File: src/rtl/lift_controller.sv
// Four-floor lift controller: request latching, up/down travel timing, door dwell and
// LCD state-change signalling.
module lift_controller #(
    parameter int unsigned TRAVEL_CYCLES = 50_000_000,
    parameter int unsigned DOOR_CYCLES   = 100_000_000
) (
    input  logic       iCLK,
    input  logic       iRST_N,
    input  logic [3:0] chamada,
    output logic [1:0] estado_atual,
    output logic       lcd_refresh,
    output logic [1:0] andar_atual,
    output logic [3:0] pedidos,
    output logic       porta_aberta
);

    typedef enum logic [1:0] {
        StIdle     = 2'd0,
        StMoveUp   = 2'd1,
        StMoveDown = 2'd2,
        StDoorOpen = 2'd3
    } state_t;

    localparam logic [26:0] TravelLast = 27'(TRAVEL_CYCLES - 1);
    localparam logic [26:0] DoorLast   = 27'(DOOR_CYCLES - 1);

    state_t      r_state;
    logic [1:0]  r_floor;
    logic [3:0]  r_pedidos;
    logic        r_dir;      // 1 = up, 0 = down
    logic [26:0] r_cnt;
    logic        r_lcd;

    state_t      w_next;
    logic [1:0]  w_floor_next;
    logic        w_dir_next;
    logic [26:0] w_cnt_next;
    logic [3:0]  w_clear;
    logic [3:0]  w_here;
    logic [3:0]  w_above;
    logic [3:0]  w_below;

    function automatic logic [1:0] estado_of(input state_t s);
        unique case (s)
            StMoveUp:   return 2'd1;
            StMoveDown: return 2'd2;
            default:    return 2'd0;
        endcase
    endfunction

    always_comb begin
        w_here       = 4'b0001 << r_floor;
        w_above      = r_pedidos & (4'b1110 << r_floor);
        w_below      = r_pedidos & (4'b0111 >> (2'd3 - r_floor));
        w_next       = r_state;
        w_floor_next = r_floor;
        w_dir_next   = r_dir;
        w_cnt_next   = r_cnt + 27'd1;
        w_clear      = 4'b0000;

        unique case (r_state)
            StIdle: begin
                w_cnt_next = 27'd0;
                if (|(r_pedidos & w_here)) begin
                    w_next  = StDoorOpen;
                    w_clear = w_here;
                end else if (|w_above) begin
                    w_next     = StMoveUp;
                    w_dir_next = 1'b1;
                end else if (|w_below) begin
                    w_next     = StMoveDown;
                    w_dir_next = 1'b0;
                end
            end
            StMoveUp: begin
                // No target left above: stop instead of stepping past floor 3.
                if (!(|w_above)) begin
                    w_next = StIdle;
                end else if (r_cnt == TravelLast) begin
                    w_floor_next = r_floor + 2'd1;
                    w_cnt_next   = 27'd0;
                    if (|(r_pedidos & (w_here << 1))) begin
                        w_next  = StDoorOpen;
                        w_clear = w_here << 1;
                    end
                end
            end
            StMoveDown: begin
                if (!(|w_below)) begin
                    w_next = StIdle;
                end else if (r_cnt == TravelLast) begin
                    w_floor_next = r_floor - 2'd1;
                    w_cnt_next   = 27'd0;
                    if (|(r_pedidos & (w_here >> 1))) begin
                        w_next  = StDoorOpen;
                        w_clear = w_here >> 1;
                    end
                end
            end
            StDoorOpen: begin
                // A press on the open floor extends the dwell instead of being queued.
                w_clear = w_here;
                if (|(chamada & w_here)) begin
                    w_cnt_next = 27'd0;
                end else if (r_cnt == DoorLast) begin
                    if (r_dir ? (|w_above) : (|w_below)) begin
                        w_next = r_dir ? StMoveUp : StMoveDown;
                    end else if (r_dir ? (|w_below) : (|w_above)) begin
                        w_next     = r_dir ? StMoveDown : StMoveUp;
                        w_dir_next = ~r_dir;
                    end else begin
                        w_next = StIdle;
                    end
                end
            end
            default: w_next = StIdle;
        endcase

        if (w_next != r_state) begin
            w_cnt_next = 27'd0;
        end
    end

    always_ff @(posedge iCLK) begin
        if (!iRST_N) begin
            r_state   <= StIdle;
            r_floor   <= 2'd0;
            r_pedidos <= 4'b0000;
            r_dir     <= 1'b1;
            r_cnt     <= 27'd0;
            r_lcd     <= 1'b0;
        end else begin
            r_state   <= w_next;
            r_floor   <= w_floor_next;
            r_pedidos <= (r_pedidos | chamada) & ~w_clear;
            r_dir     <= w_dir_next;
            r_cnt     <= w_cnt_next;
            r_lcd     <= (estado_of(w_next) != estado_of(r_state));
        end
    end

    assign estado_atual = estado_of(r_state);
    assign lcd_refresh  = r_lcd;
    assign andar_atual  = r_floor;
    assign pedidos      = r_pedidos;
    assign porta_aberta = (r_state == StDoorOpen);

endmodule

File: config.mk
export PLATFORM = ihp-sg13g2
export DESIGN_NAME = lift_controller
export DESIGN_NICKNAME = d
export VERILOG_FILES = /design/src/rtl/lift_controller.sv
export SDC_FILE = /design/constraint.sdc
export NUM_CORES = 1
export LEC_CHECK = 0
export ABC_AREA = 1
export ABC_CLOCK_PERIOD_IN_PS = 2950
export BUFFER_PORTS_ARGS = -buffer_cell sg13g2_buf_2
export CORE_MARGIN = 24
export CORE_UTILIZATION = 50
export CTS_CLUSTER_SIZE = 4
export DETAILED_ROUTE_END_ITERATION = 16
export PLACE_DENSITY_LB_ADDON = 0.25
export SYNTH_ARGS = -nofsm -noshare
export SYNTH_HDL_FRONTEND = slang
export SYNTH_SLANG_ARGS = --single-unit
File: constraint.sdc
create_clock -name iCLK -period 2.95 [get_ports iCLK]
set_clock_uncertainty 0.15 [all_clocks]
set_input_delay 0.1475 -clock iCLK [delete_from_list [all_inputs] [get_ports iCLK]]
set_output_delay 0.1475 -clock iCLK [all_outputs]
set_load 0.01 [all_outputs]
==> impl_metrics.py, run 1 <==
metrics = {
    "setup_path": {
        "worstPathArrival_ns": 2.33,
        "reg2reg_depth": 13,
        "crit_slowest_cell": "nand4_1",
        "startpoint_type": "flip-flop",
        "timing.critical_path.max_delay_family": "simple AND/OR/NAND/NOR gates",
        "worst-path-max-fanout": 4,
        "worstReg2RegEnd": "r_cnt[26]",
        "r2r_setup_slk_ns": 0.57,
        "critical_path_class": "flip-flop to flip-flop",
        "critical_path.most_common_cell": "nor3_2",
        "timing.critical_path.buf_inv": 1,
        "timing.critical_path.required_ns": 2.90,
        "largest_stage_delay_on_the_critical_path_ns": 0.26,
        "crit_chain": "inv_8, nor3_2, nand4_1, nor3_2, nand4_1, nor3_2, nand4_1, nor3_2, nand3_1, nor3_2, nand2_1, nand2_1, nor2b_2",
        "regToRegStartpoint": "r_cnt[2]",
        "cp_capture_type": "flip-flop",
    },
    "finish": {
        "antenna_cells": 0,
        "register_area_mm2": 0.00181,
        "postLayoutCoreUtil_pct": 60.7,
        "fillers": 441,
        "final_net_count": 356,
        "layoutNonFillerInstCount": 351,
        "area.growth.synth_to_final_pct": 13.8,
        "final_layout_size_suffix_gt1_share_pct": 10.8,
        "multiInputGateArea_mm2": 0.00182,
    },
    "clocking": {
        "cts.path.max_buffers": 2,
        "cts_tree": "done",
        "ctsRootBufferMaster": "buf_4",
        "insertion_delay_of_the_later_clocked_pin_in_the_worst_skew_pair_ns": 0.22,
        "numClockSinks": 37,
        "cts_inserted_buffers": 9,
        "post-cts-setup-buffers": 0,
        "path_clk_slew_ns": 0.04,
        "ctsHoldBuffers": 0,
        "ctsHtreeMaxLevel": 3,
        "postCtsResizedCells": 0,
    },
    "grt": {
        "grt_pass1_vias": 1921,
        "grt_util_all_layers_pct": 4.97,
        "grt_start_max_net_pins": 9,
        "gr-total-overflow": 0,
        "antenna_found_initial": 0,
        "grt_first_pass_wirelength_um": 10900,
    },
    "power": {
        "power_report.internal_total_mw": 0.830,
        "worst_ir_drop_vdd_v": 0.00251,
        "static_leakage_power_nw": 188,
        "sequential_power_share_pct": 69.6,
        "power.clock.fraction_pct": 22.9,
        "comb_power_share_pct": 7.4,
        "power.density_mw_per_mm2": 223,
        "p_switching_mw": 0.171,
        "switching_share_pct": 17.1,
    },
    "outcome": {
        "status": "finished, final reports clean",
    },
    "timing": {
        "finalCriticalPeriod_ns": 2.38,
        "setup_total_negative_slack_ns": 0,
        "worstMarginPinSlew_ns": 0.342,
        "max_clock_freq_mhz": 419,
        "fin_crit_sh_pct": 80.8,
        "hold_slack_ns": 0.0225,
        "number_of_max_fanout_violations_in_the_final_report": 0,
        "slew-limit-headroom_pct": 86.4,
        "final_critical_path_setup_slack_ns": 0.566,
        "finalHoldViolCount": 0,
        "setup_repair_after_global_routing_missed_its_margin": "no",
        "setup_viol": 0,
        "maxSlewViolCount": 0,
    },
    "placement": {
        "preCtsSetupSlack_ns": 0.576,
        "place_hpwl_um": 5250,
        "gp_congestion": 0.462,
        "placement.io_buffers": 15,
        "placed_instances": 339,
    },
    "synthesis": {
        "postSynthCellCount": 288,
        "yosysUniqueCellTypes": 27,
        "yosysWarningCount": 1,
        "synth_flop_cell": "dfrbpq_1",
        "yosys.cell_count.top_type": "nor2_1",
        "synth-seq-area-share_pct": 46.0,
        "yosys.area.top_type_share_pct": 46.0,
        "synth_area_leader_cell": "dfrbpq_1",
        "synthTopCellsByCount": "53 x nor2_1, 45 x inv_1, 37 x dfrbpq_1",
        "synth_area_per_cell_um2": 13.7,
        "main_area_contributors_after_synthesis": "dfrbpq_1 46%, nor2_1 9.8%, nor3_1 6.7%, inv_1 6.2%, nand2_1 4.4%",
        "ys_ff_latch": 37,
        "synth_area_mm2": 0.00394,
    },
    "min_path": {
        "hold_path_class": "primary input to flip-flop",
        "count_of_cells_along_the_worst_hold_path": 4,
        "worstHoldStart": "chamada[0]",
        "worst_hold_endpoint": "pedidos[0]",
    },
    "detailed_routing": {
        "drtPass1Iterations": 4,
        "remaining_drc_errors": 0,
        "drt-total-wl_um": 6640,
        "detail_route.wl_per_cell_um": 18.9,
        "antenna_left": 0,
        "vias_per_cell": 5.47,
        "total_via_count_after_detailed_routing": 1920,
        "drt-initial-drc-count": 108,
    },
    "job": {
        "timing.max_cap.violations": 0,
    },
    "die": {
        "floorplan.rows": 22,
        "die_height_um": 137,
        "dieArea_mm2": 0.0187,
        "floorplan.die.width_um": 137,
        "taps": 0,
        "floorplan.initialDensity_pct": 53.4,
        "coreArea_mm2": 0.00738,
        "io-pin-count": 16,
    },
}
-- routing by layer --
layer,vias to the layer above,wire (um),global-route usage (%)
Metal5,-,0,0
Metal4,0,125,0
Metal1,1068,-,-
Metal2,833,3440,11.6
Metal3,19,3070,8.57
-- how the worst max path moves through the flow --
stage               startpoint         to  slack (ns)  depth (start not counted)
CTS                   r_cnt[2]  r_cnt[26]        0.55                         13
floorplan             r_cnt[2]  r_cnt[26]        0.96                         13
global placement      r_cnt[2]  r_cnt[26]        0.64                         13
global route          r_cnt[2]  r_cnt[26]        0.29                         13
detailed placement    r_cnt[2]  r_cnt[26]        0.58                         13
finish                r_cnt[2]  r_cnt[26]        0.57                         13
-- metrics by stage --
step	cell area, um^2	total power, mW
floorplan	4200	0.755
global placement	4340	0.778
detailed placement	4340	0.778
CTS	4490	1.01
global route	4490	1.04
finish	4490	1.00
-- tightest hold or removal path, stage by stage --
cell and delay (ns):
buf_2 0.06, nand2b_1 0.07, nand3_1 0.04, a221oi_1 0.04
-- registers in the layout (all words and copies together) (netlist names) --
name,flops
r_cnt,27
lcd_refresh,1
pedidos,4
r_state,2
andar_atual,2
r_dir,1
-- logic make-up after synthesis --
group	synth area share, %
AO/OA/AOI/OAI	8.79
XOR/XNOR	1.47
buffers and inverters	7.64
flip-flops	46.0
other	0.184
AND/OR/NAND/NOR	35.9
-- power by group through the flow --
stage / Combinational, mW / Clock, mW / Sequential (mW)
floorplan: 0.0502 / 0 / 0.704
global placement: 0.0724 / 0 / 0.705
detailed placement: 0.0726 / 0 / 0.705
CTS: 0.0733 / 0.238 / 0.697
global route: 0.0839 / 0.258 / 0.698
finish: 0.0745 / 0.230 / 0.697
-- cells in the final DEF, fill, tap and decap left out --
cell type	n
o21ai_1	12
inv_8	1
nor4_1	5
inv_2	1
a21oi_1	14
nand2_1	24
tiehi	37
a221oi_1	3
nand2_2	3
nand2b_1	5
buf_1	4
nor3_2	8
a22oi_1	5
nor2_1	53
nand3_1	12
nand4_1	8
buf_2	15
nand3b_1	1
and2_1	6
nor3_1	29
dfrbpq_1	37
a21o_1	1
inv_1	48
buf_4	9
nor2b_1	2
nor2b_2	1
xnor2_1	4
and3_1	3
-- final cells by class --
class / count / share of cell area [%]
Clock inverter: 3 / 0.364
Multi-Input combinational cell: 199 / 40.6
Timing Repair Buffer: 19 / 3.68
Tie cell: 37 / 5.99
Sequential cell: 37 / 40.4
Clock buffer: 9 / 2.91
Inverter: 47 / 6.03
Note: power is estimated with default switching activity, not from simulation.
==> inputs of run 2 (changes only) <==
--- a/config.mk
+++ b/config.mk
@@ -6,7 +6,7 @@
 export NUM_CORES = 1
 export LEC_CHECK = 0
 export ABC_AREA = 1
-export ABC_CLOCK_PERIOD_IN_PS = 2950
+export ABC_CLOCK_PERIOD_IN_PS = 2100
 export BUFFER_PORTS_ARGS = -buffer_cell sg13g2_buf_2
 export CORE_MARGIN = 24
 export CORE_UTILIZATION = 50
==> constraint.sdc (replaced) <==
create_clock -name iCLK -period 2.1 [get_ports iCLK]
set_clock_uncertainty 0.15 [all_clocks]
set_input_delay 0.105 -clock iCLK [delete_from_list [all_inputs] [get_ports iCLK]]
set_output_delay 0.105 -clock iCLK [all_outputs]
set_load 0.01 [all_outputs]
==> run 2 against run 1 <==
Against the previous run: register-to-register slack worse by 0.53 ns; routed wire length up 6.8%; first-iteration DRC count up 37%; via count increased by 10%; power increased by 43%; count of clock-buffer cells in the layout is the same; final cell count up 11%; hold slack gained 0.12 ns; critical path type unchanged.
==> impl_metrics.py, run 2 (synthesis results as in run 1) <==
metrics = {
    "detailed_routing": {
        "drt-total-wl_um": 7090,
        "total_via_count_after_detailed_routing": 2115,
        "antenna_left": 0,
        "drtPass1Iterations": 4,
        "drt-initial-drc-count": 148,
        "vias_per_cell": 5.41,
        "remaining_drc_errors": 0,
        "detail_route.wl_per_cell_um": 18.1,
    },
    "finish": {
        "postLayoutCoreUtil_pct": 67.6,
        "final_net_count": 396,
        "fillers": 377,
        "layout.cells.most_common_list": "45 x inv_1, 42 x nor2_1, 37 x tiehi",
        "antenna_cells": 0,
        "area.growth.synth_to_final_pct": 26.6,
        "registers.top_by_ff_count": "r_cnt",
        "largest_register_ff_count": 27,
        "mostFrequentLayoutCell": "inv_1",
        "final_layout_size_suffix_gt1_share_pct": 20.5,
    },
    "setup_path": {
        "worst-path-max-fanout": 3,
        "critical_path_class": "flip-flop to flip-flop",
        "timing.critical_path.required_ns": 2.05,
        "startpoint_type": "flip-flop",
        "worstPathArrival_ns": 2.02,
        "cp_capture_type": "flip-flop",
    },
    "die": {
        "floorplan.die.width_um": 137,
        "die_height_um": 137,
        "floorplan.initialDensity_pct": 53.4,
        "dieArea_mm2": 0.0187,
        "taps": 0,
        "io-pin-count": 16,
        "coreArea_mm2": 0.00738,
        "floorplan.rows": 22,
    },
    "clocking": {
        "cts.path.max_buffers": 2,
        "insertion_delay_of_the_later_clocked_pin_in_the_worst_skew_pair_ns": 0.23,
        "ctsHtreeMaxLevel": 3,
        "ctsRootBufferMaster": "buf_4",
        "cts_tree": "done",
        "path_clk_slew_ns": 0.04,
        "cts_inserted_buffers": 9,
        "numClockSinks": 37,
    },
    "timing": {
        "setup_repair_after_global_routing_missed_its_margin": "yes",
        "maxSlewViolCount": 0,
        "setup_viol": 0,
        "slew-limit-headroom_pct": 91.1,
        "finalCriticalPeriod_ns": 2.07,
        "finalHoldViolCount": 0,
        "worstMarginPinSlew_ns": 0.222,
        "max_clock_freq_mhz": 484,
        "number_of_max_fanout_violations_in_the_final_report": 0,
        "fin_crit_sh_pct": 98.5,
    },
    "power": {
        "static_leakage_power_nw": 172,
        "worst_ir_drop_vdd_v": 0.00582,
        "power.density_mw_per_mm2": 287,
        "finalPower_mw": 1.43,
    },
    "grt": {
        "global_routing_metal3_resource_utilization_pct": 9.16,
        "grt_util_all_layers_pct": 5.27,
        "gr-usage-metal2_pct": 12.2,
        "global_route.usage.metal4_pct": 0.0948,
        "grt_first_pass_wirelength_um": 11600,
        "gr-total-overflow": 0,
        "antenna_found_initial": 0,
        "grt_pass1_vias": 2096,
        "grt_start_max_net_pins": 9,
        "gr-max-usage-layer": "Metal2",
    },
    "outcome": {
        "status": "finished, final reports clean",
    },
    "min_path": {
        "hold_path_class": "flip-flop to flip-flop",
    },
    "job": {
        "timing.max_cap.violations": 0,
    },
    "placement": {
        "placement.io_buffers": 15,
        "gp_congestion": 0.459,
        "place_hpwl_um": 5300,
    },
}
run 2: cell count changes in the layout (fill, tap and decap cells not counted), sizes merged:
cell         delta
dlygate4sd3     +5
buf            +35
run 2: final timing paths:
check	from	endpoint	slack, ns	cells past startpoint
worst max-delay path	r_cnt[2]	r_cnt[24]	0.03	16
worst min-delay path	r_cnt[6]	r_cnt[6]	0.14	2
worst max register to register	r_cnt[2]	r_cnt[24]	0.03	16
worst min register to register	r_cnt[6]	r_cnt[6]	0.14	2
run 2: what timing repair did:
| action | CTS | global route |
|---|---|---|
| endpoints found under the setup margin | 19 | 27 |
| resized for setup | 4 | 34 |
| endpoints found under the hold margin | 6 | 0 |
| hold buffers | 5 | 0 |
| pin swaps | 0 | 9 |
| setup buffers | 1 | 22 |
run 2: metal layers:
metal	wire, um	up-vias
Metal5	0	-
Metal1	-	1150
Metal4	198	0
Metal3	3340	37
Metal2	3550	928
run 2: final cells by class:
type                    instances  area, um^2  area share, %
multi-input cells             199        1940           38.9
inverters                      47         276           5.53
flip-flops and latches         37        1820           36.5
clock buffers                   9         131           2.62
tie cells                      37         269           5.38
clock inverters                 3        16.3          0.327
repair buffers                 59         533           10.7
run 2: metrics by stage:
step                      TNS, ns  cells  hold WS (ns)  setup WS [ns]  cell area, um^2
final                           0    391         0.142         0.0323             4990
after global routing       -0.505    391         0.165         -0.115             4990
after global placement     -0.534    351         0.118        -0.0916             4440
after floorplan                 0    324         0.109          0.106             4200
after CTS                       0    369         0.138        0.00232             4690
after detailed placement   -0.757    351         0.126        -0.0935             4440
run 2: where the power goes:
part	internal (mW)	switching, mW
logic	0.0517	0.0770
registers	0.970	0.00977
clock network	0.161	0.163
run 2: worst max-delay path, cell delays in order, from the launching register on:
cell and delay, ns:
dfrbpq_2 0.22, inv_8 0.03, nor3_2 0.11, nand4_1 0.11
buf_2 0.12, nor3_2 0.08, nand4_1 0.11, buf_2 0.12
nor3_2 0.12, nand3_1 0.17, nor3_2 0.16, nand2_2 0.07
inv_2 0.05, nand2_2 0.08, nor3_2 0.12, nor2_1 0.06
nor3_2 0.07
==> inputs of run 3 (changes only) <==
--- a/config.mk
+++ b/config.mk
@@ -12,7 +12,7 @@
 export CORE_UTILIZATION = 50
 export CTS_CLUSTER_SIZE = 4
 export DETAILED_ROUTE_END_ITERATION = 16
-export PLACE_DENSITY_LB_ADDON = 0.25
+export PLACE_DENSITY = 0.74
 export SYNTH_ARGS = -nofsm -noshare
 export SYNTH_HDL_FRONTEND = slang
 export SYNTH_SLANG_ARGS = --single-unit
==> run 3 against run 2 <==
Against the previous run: sequential power about the same; design area increased by 0.58%; core utilization increased by 0.39 points; critical path depth decreased by 1; register-to-register slack about the same; first-iteration DRC count increased by 15%; fmax decreased by 0.15%; via count increased by 2.7%; power increased by 0.52%; worst setup slack got worse by 0.0032 ns; die area unchanged; largest cell class unchanged; combinational power increased by 6%.
==> impl_metrics.py, run 3 (synthesis results as in run 1) <==
metrics = {
    "timing": {
        "slew-limit-headroom_pct": 91.2,
        "setup_repair_after_global_routing_missed_its_margin": "yes",
        "finalCriticalPeriod_ns": 2.07,
        "max_clock_freq_mhz": 483,
        "finalHoldViolCount": 0,
        "hold_slack_ns": 0.149,
        "fin_crit_sh_pct": 98.6,
        "worstMarginPinSlew_ns": 0.222,
        "maxSlewViolCount": 0,
        "number_of_max_fanout_violations_in_the_final_report": 0,
        "setup_viol": 0,
    },
    "setup_path": {
        "startpoint_type": "flip-flop",
        "worstPathArrival_ns": 2.03,
        "cp_capture_type": "flip-flop",
        "worst-path-max-fanout": 3,
        "timing.critical_path.required_ns": 2.05,
        "regToRegStartpoint": "r_cnt[0]",
        "reg2reg_depth": 15,
        "r2r_setup_slk_ns": 0.03,
        "critical_path_class": "flip-flop to flip-flop",
        "worstReg2RegEnd": "r_cnt[25]",
    },
    "grt": {
        "gr-total-overflow": 0,
        "grt_util_all_layers_pct": 5.31,
        "grt_start_max_net_pins": 9,
        "grt_pass1_vias": 2091,
        "grt_first_pass_wirelength_um": 11600,
        "antenna_found_initial": 0,
    },
    "finish": {
        "final_net_count": 399,
        "largest_register_ff_count": 27,
        "registers.top_by_ff_count": "r_cnt",
        "layout.cell_area.non_filler_mm2": 0.00502,
        "final_layout_size_suffix_gt1_share_pct": 18.5,
        "mostFrequentLayoutCell": "inv_1",
        "layoutNonFillerInstCount": 394,
        "antenna_cells": 0,
        "layout.cells.most_common_list": "45 x inv_1, 43 x nor2_1, 37 x tiehi",
        "multiInputGateArea_mm2": 0.00192,
        "fillers": 377,
        "register_area_mm2": 0.00182,
        "area.growth.synth_to_final_pct": 27.3,
    },
    "clocking": {
        "cts.path.max_buffers": 2,
        "ctsHtreeMaxLevel": 3,
        "cts_inserted_buffers": 9,
        "ctsRootBufferMaster": "buf_4",
        "insertion_delay_of_the_later_clocked_pin_in_the_worst_skew_pair_ns": 0.22,
        "cts_tree": "done",
        "path_clk_slew_ns": 0.04,
        "numClockSinks": 37,
    },
    "detailed_routing": {
        "drt-initial-drc-count": 170,
        "drtPass1Iterations": 4,
        "remaining_drc_errors": 0,
        "total_via_count_after_detailed_routing": 2173,
        "vias_per_cell": 5.52,
        "detail_route.wl_per_cell_um": 19.3,
        "antenna_left": 0,
        "drt-total-wl_um": 7610,
    },
    "die": {
        "die_height_um": 137,
        "floorplan.initialDensity_pct": 53.4,
        "floorplan.rows": 22,
        "taps": 0,
        "io-pin-count": 16,
        "floorplan.die.width_um": 137,
        "coreArea_mm2": 0.00738,
        "dieArea_mm2": 0.0187,
    },
    "placement": {
        "placed_instances": 354,
        "gp_congestion": 0.462,
        "place_hpwl_um": 5520,
        "placement.io_buffers": 15,
        "postPlaceCellArea_mm2": 0.00446,
    },
    "power": {
        "static_leakage_power_nw": 169,
        "worst_ir_drop_vdd_v": 0.00304,
        "finalPower_mw": 1.44,
        "power.density_mw_per_mm2": 287,
    },
    "min_path": {
        "worst_hold_endpoint": "r_cnt[6]",
        "count_of_cells_along_the_worst_hold_path": 2,
        "worstHoldStart": "r_cnt[6]",
        "hold_path_class": "flip-flop to flip-flop",
    },
    "outcome": {
        "status": "finished, final reports clean",
    },
    "job": {
        "timing.max_cap.violations": 0,
    },
}
run 3: cell types whose count changed in the layout (fill, tap and decap cells not counted), moves of 2 or more:
cell,previous run,this run
a21oi_1,11,14
a21oi_2,3,0
buf_1,32,34
buf_8,1,3
dfrbpq_1,31,33
dfrbpq_2,6,4
inv_2,4,2
inv_4,0,2
run 3: worst max-delay path by stage:
stage / from / end / slack [ns] / depth (start not counted)
floorplan: r_cnt[2] / r_cnt[26] / 0.11 / 13
global placement: andar_atual[1] / r_cnt[18] / -0.04 / 18
detailed placement: andar_atual[1] / r_cnt[1] / -0.07 / 18
CTS: andar_atual[1] / r_cnt[1] / 0.01 / 18
global route: r_cnt[0] / r_cnt[26] / -0.16 / 15
finish: r_cnt[0] / r_cnt[25] / 0.03 / 15
run 3: stage by stage:
stage / utilization, % / worst slack, ns / TNS, ns
2_1_floorplan: - / 0.106 / 0
3_3_place_gp: 60.3 / -0.0421 / -0.144
3_5_place_dp: 60.3 / -0.0744 / -0.567
4_1_cts: 63.3 / 0.00995 / 0
5_1_grt: 68.0 / -0.161 / -1.86
6_report: 68.0 / 0.0291 / 0
run 3: routing by layer:
metal / GRT usage (%) / routed length, um
Metal2: 12.4 / 3940
Metal4: 0.119 / 259
Metal3: 9.05 / 3410
Metal5: 0 / 0
run 3: area by class of cell:
class	count	area share, %
repair buffers	62	11.6
inverters	47	5.64
flip-flops and latches	37	36.3
clock buffers	9	2.60
clock inverters	3	0.325
multi-input cells	199	38.3
tie cells	37	5.35
run 3: critical path: stages (launching register included):
cell and delay (ns):
dfrbpq_2 0.20, nand2_2 0.07, nor3_2 0.08, nand4_1 0.12, buf_2 0.12, nor3_2 0.08
nand4_1 0.17, buf_1 0.13, nor3_2 0.09, nand4_1 0.13, nor3_2 0.14, nand3_1 0.13
nor3_2 0.16, buf_2 0.12, nor2_2 0.03, nor2_2 0.05
run 3: timing repair:
action	4_1_cts	5_1_grt
setup buffers	0	24
hold buffers	4	1
hold endpoints to repair	4	2
endpoints found under the setup margin	19	27
resized for setup	4	34
pin swaps	0	14
cloned	0	0
run 3: power by group:
group / switching [mW] / internal (mW)
registers: 0.0105 / 0.970
clock network: 0.162 / 0.161
logic: 0.0796 / 0.0570
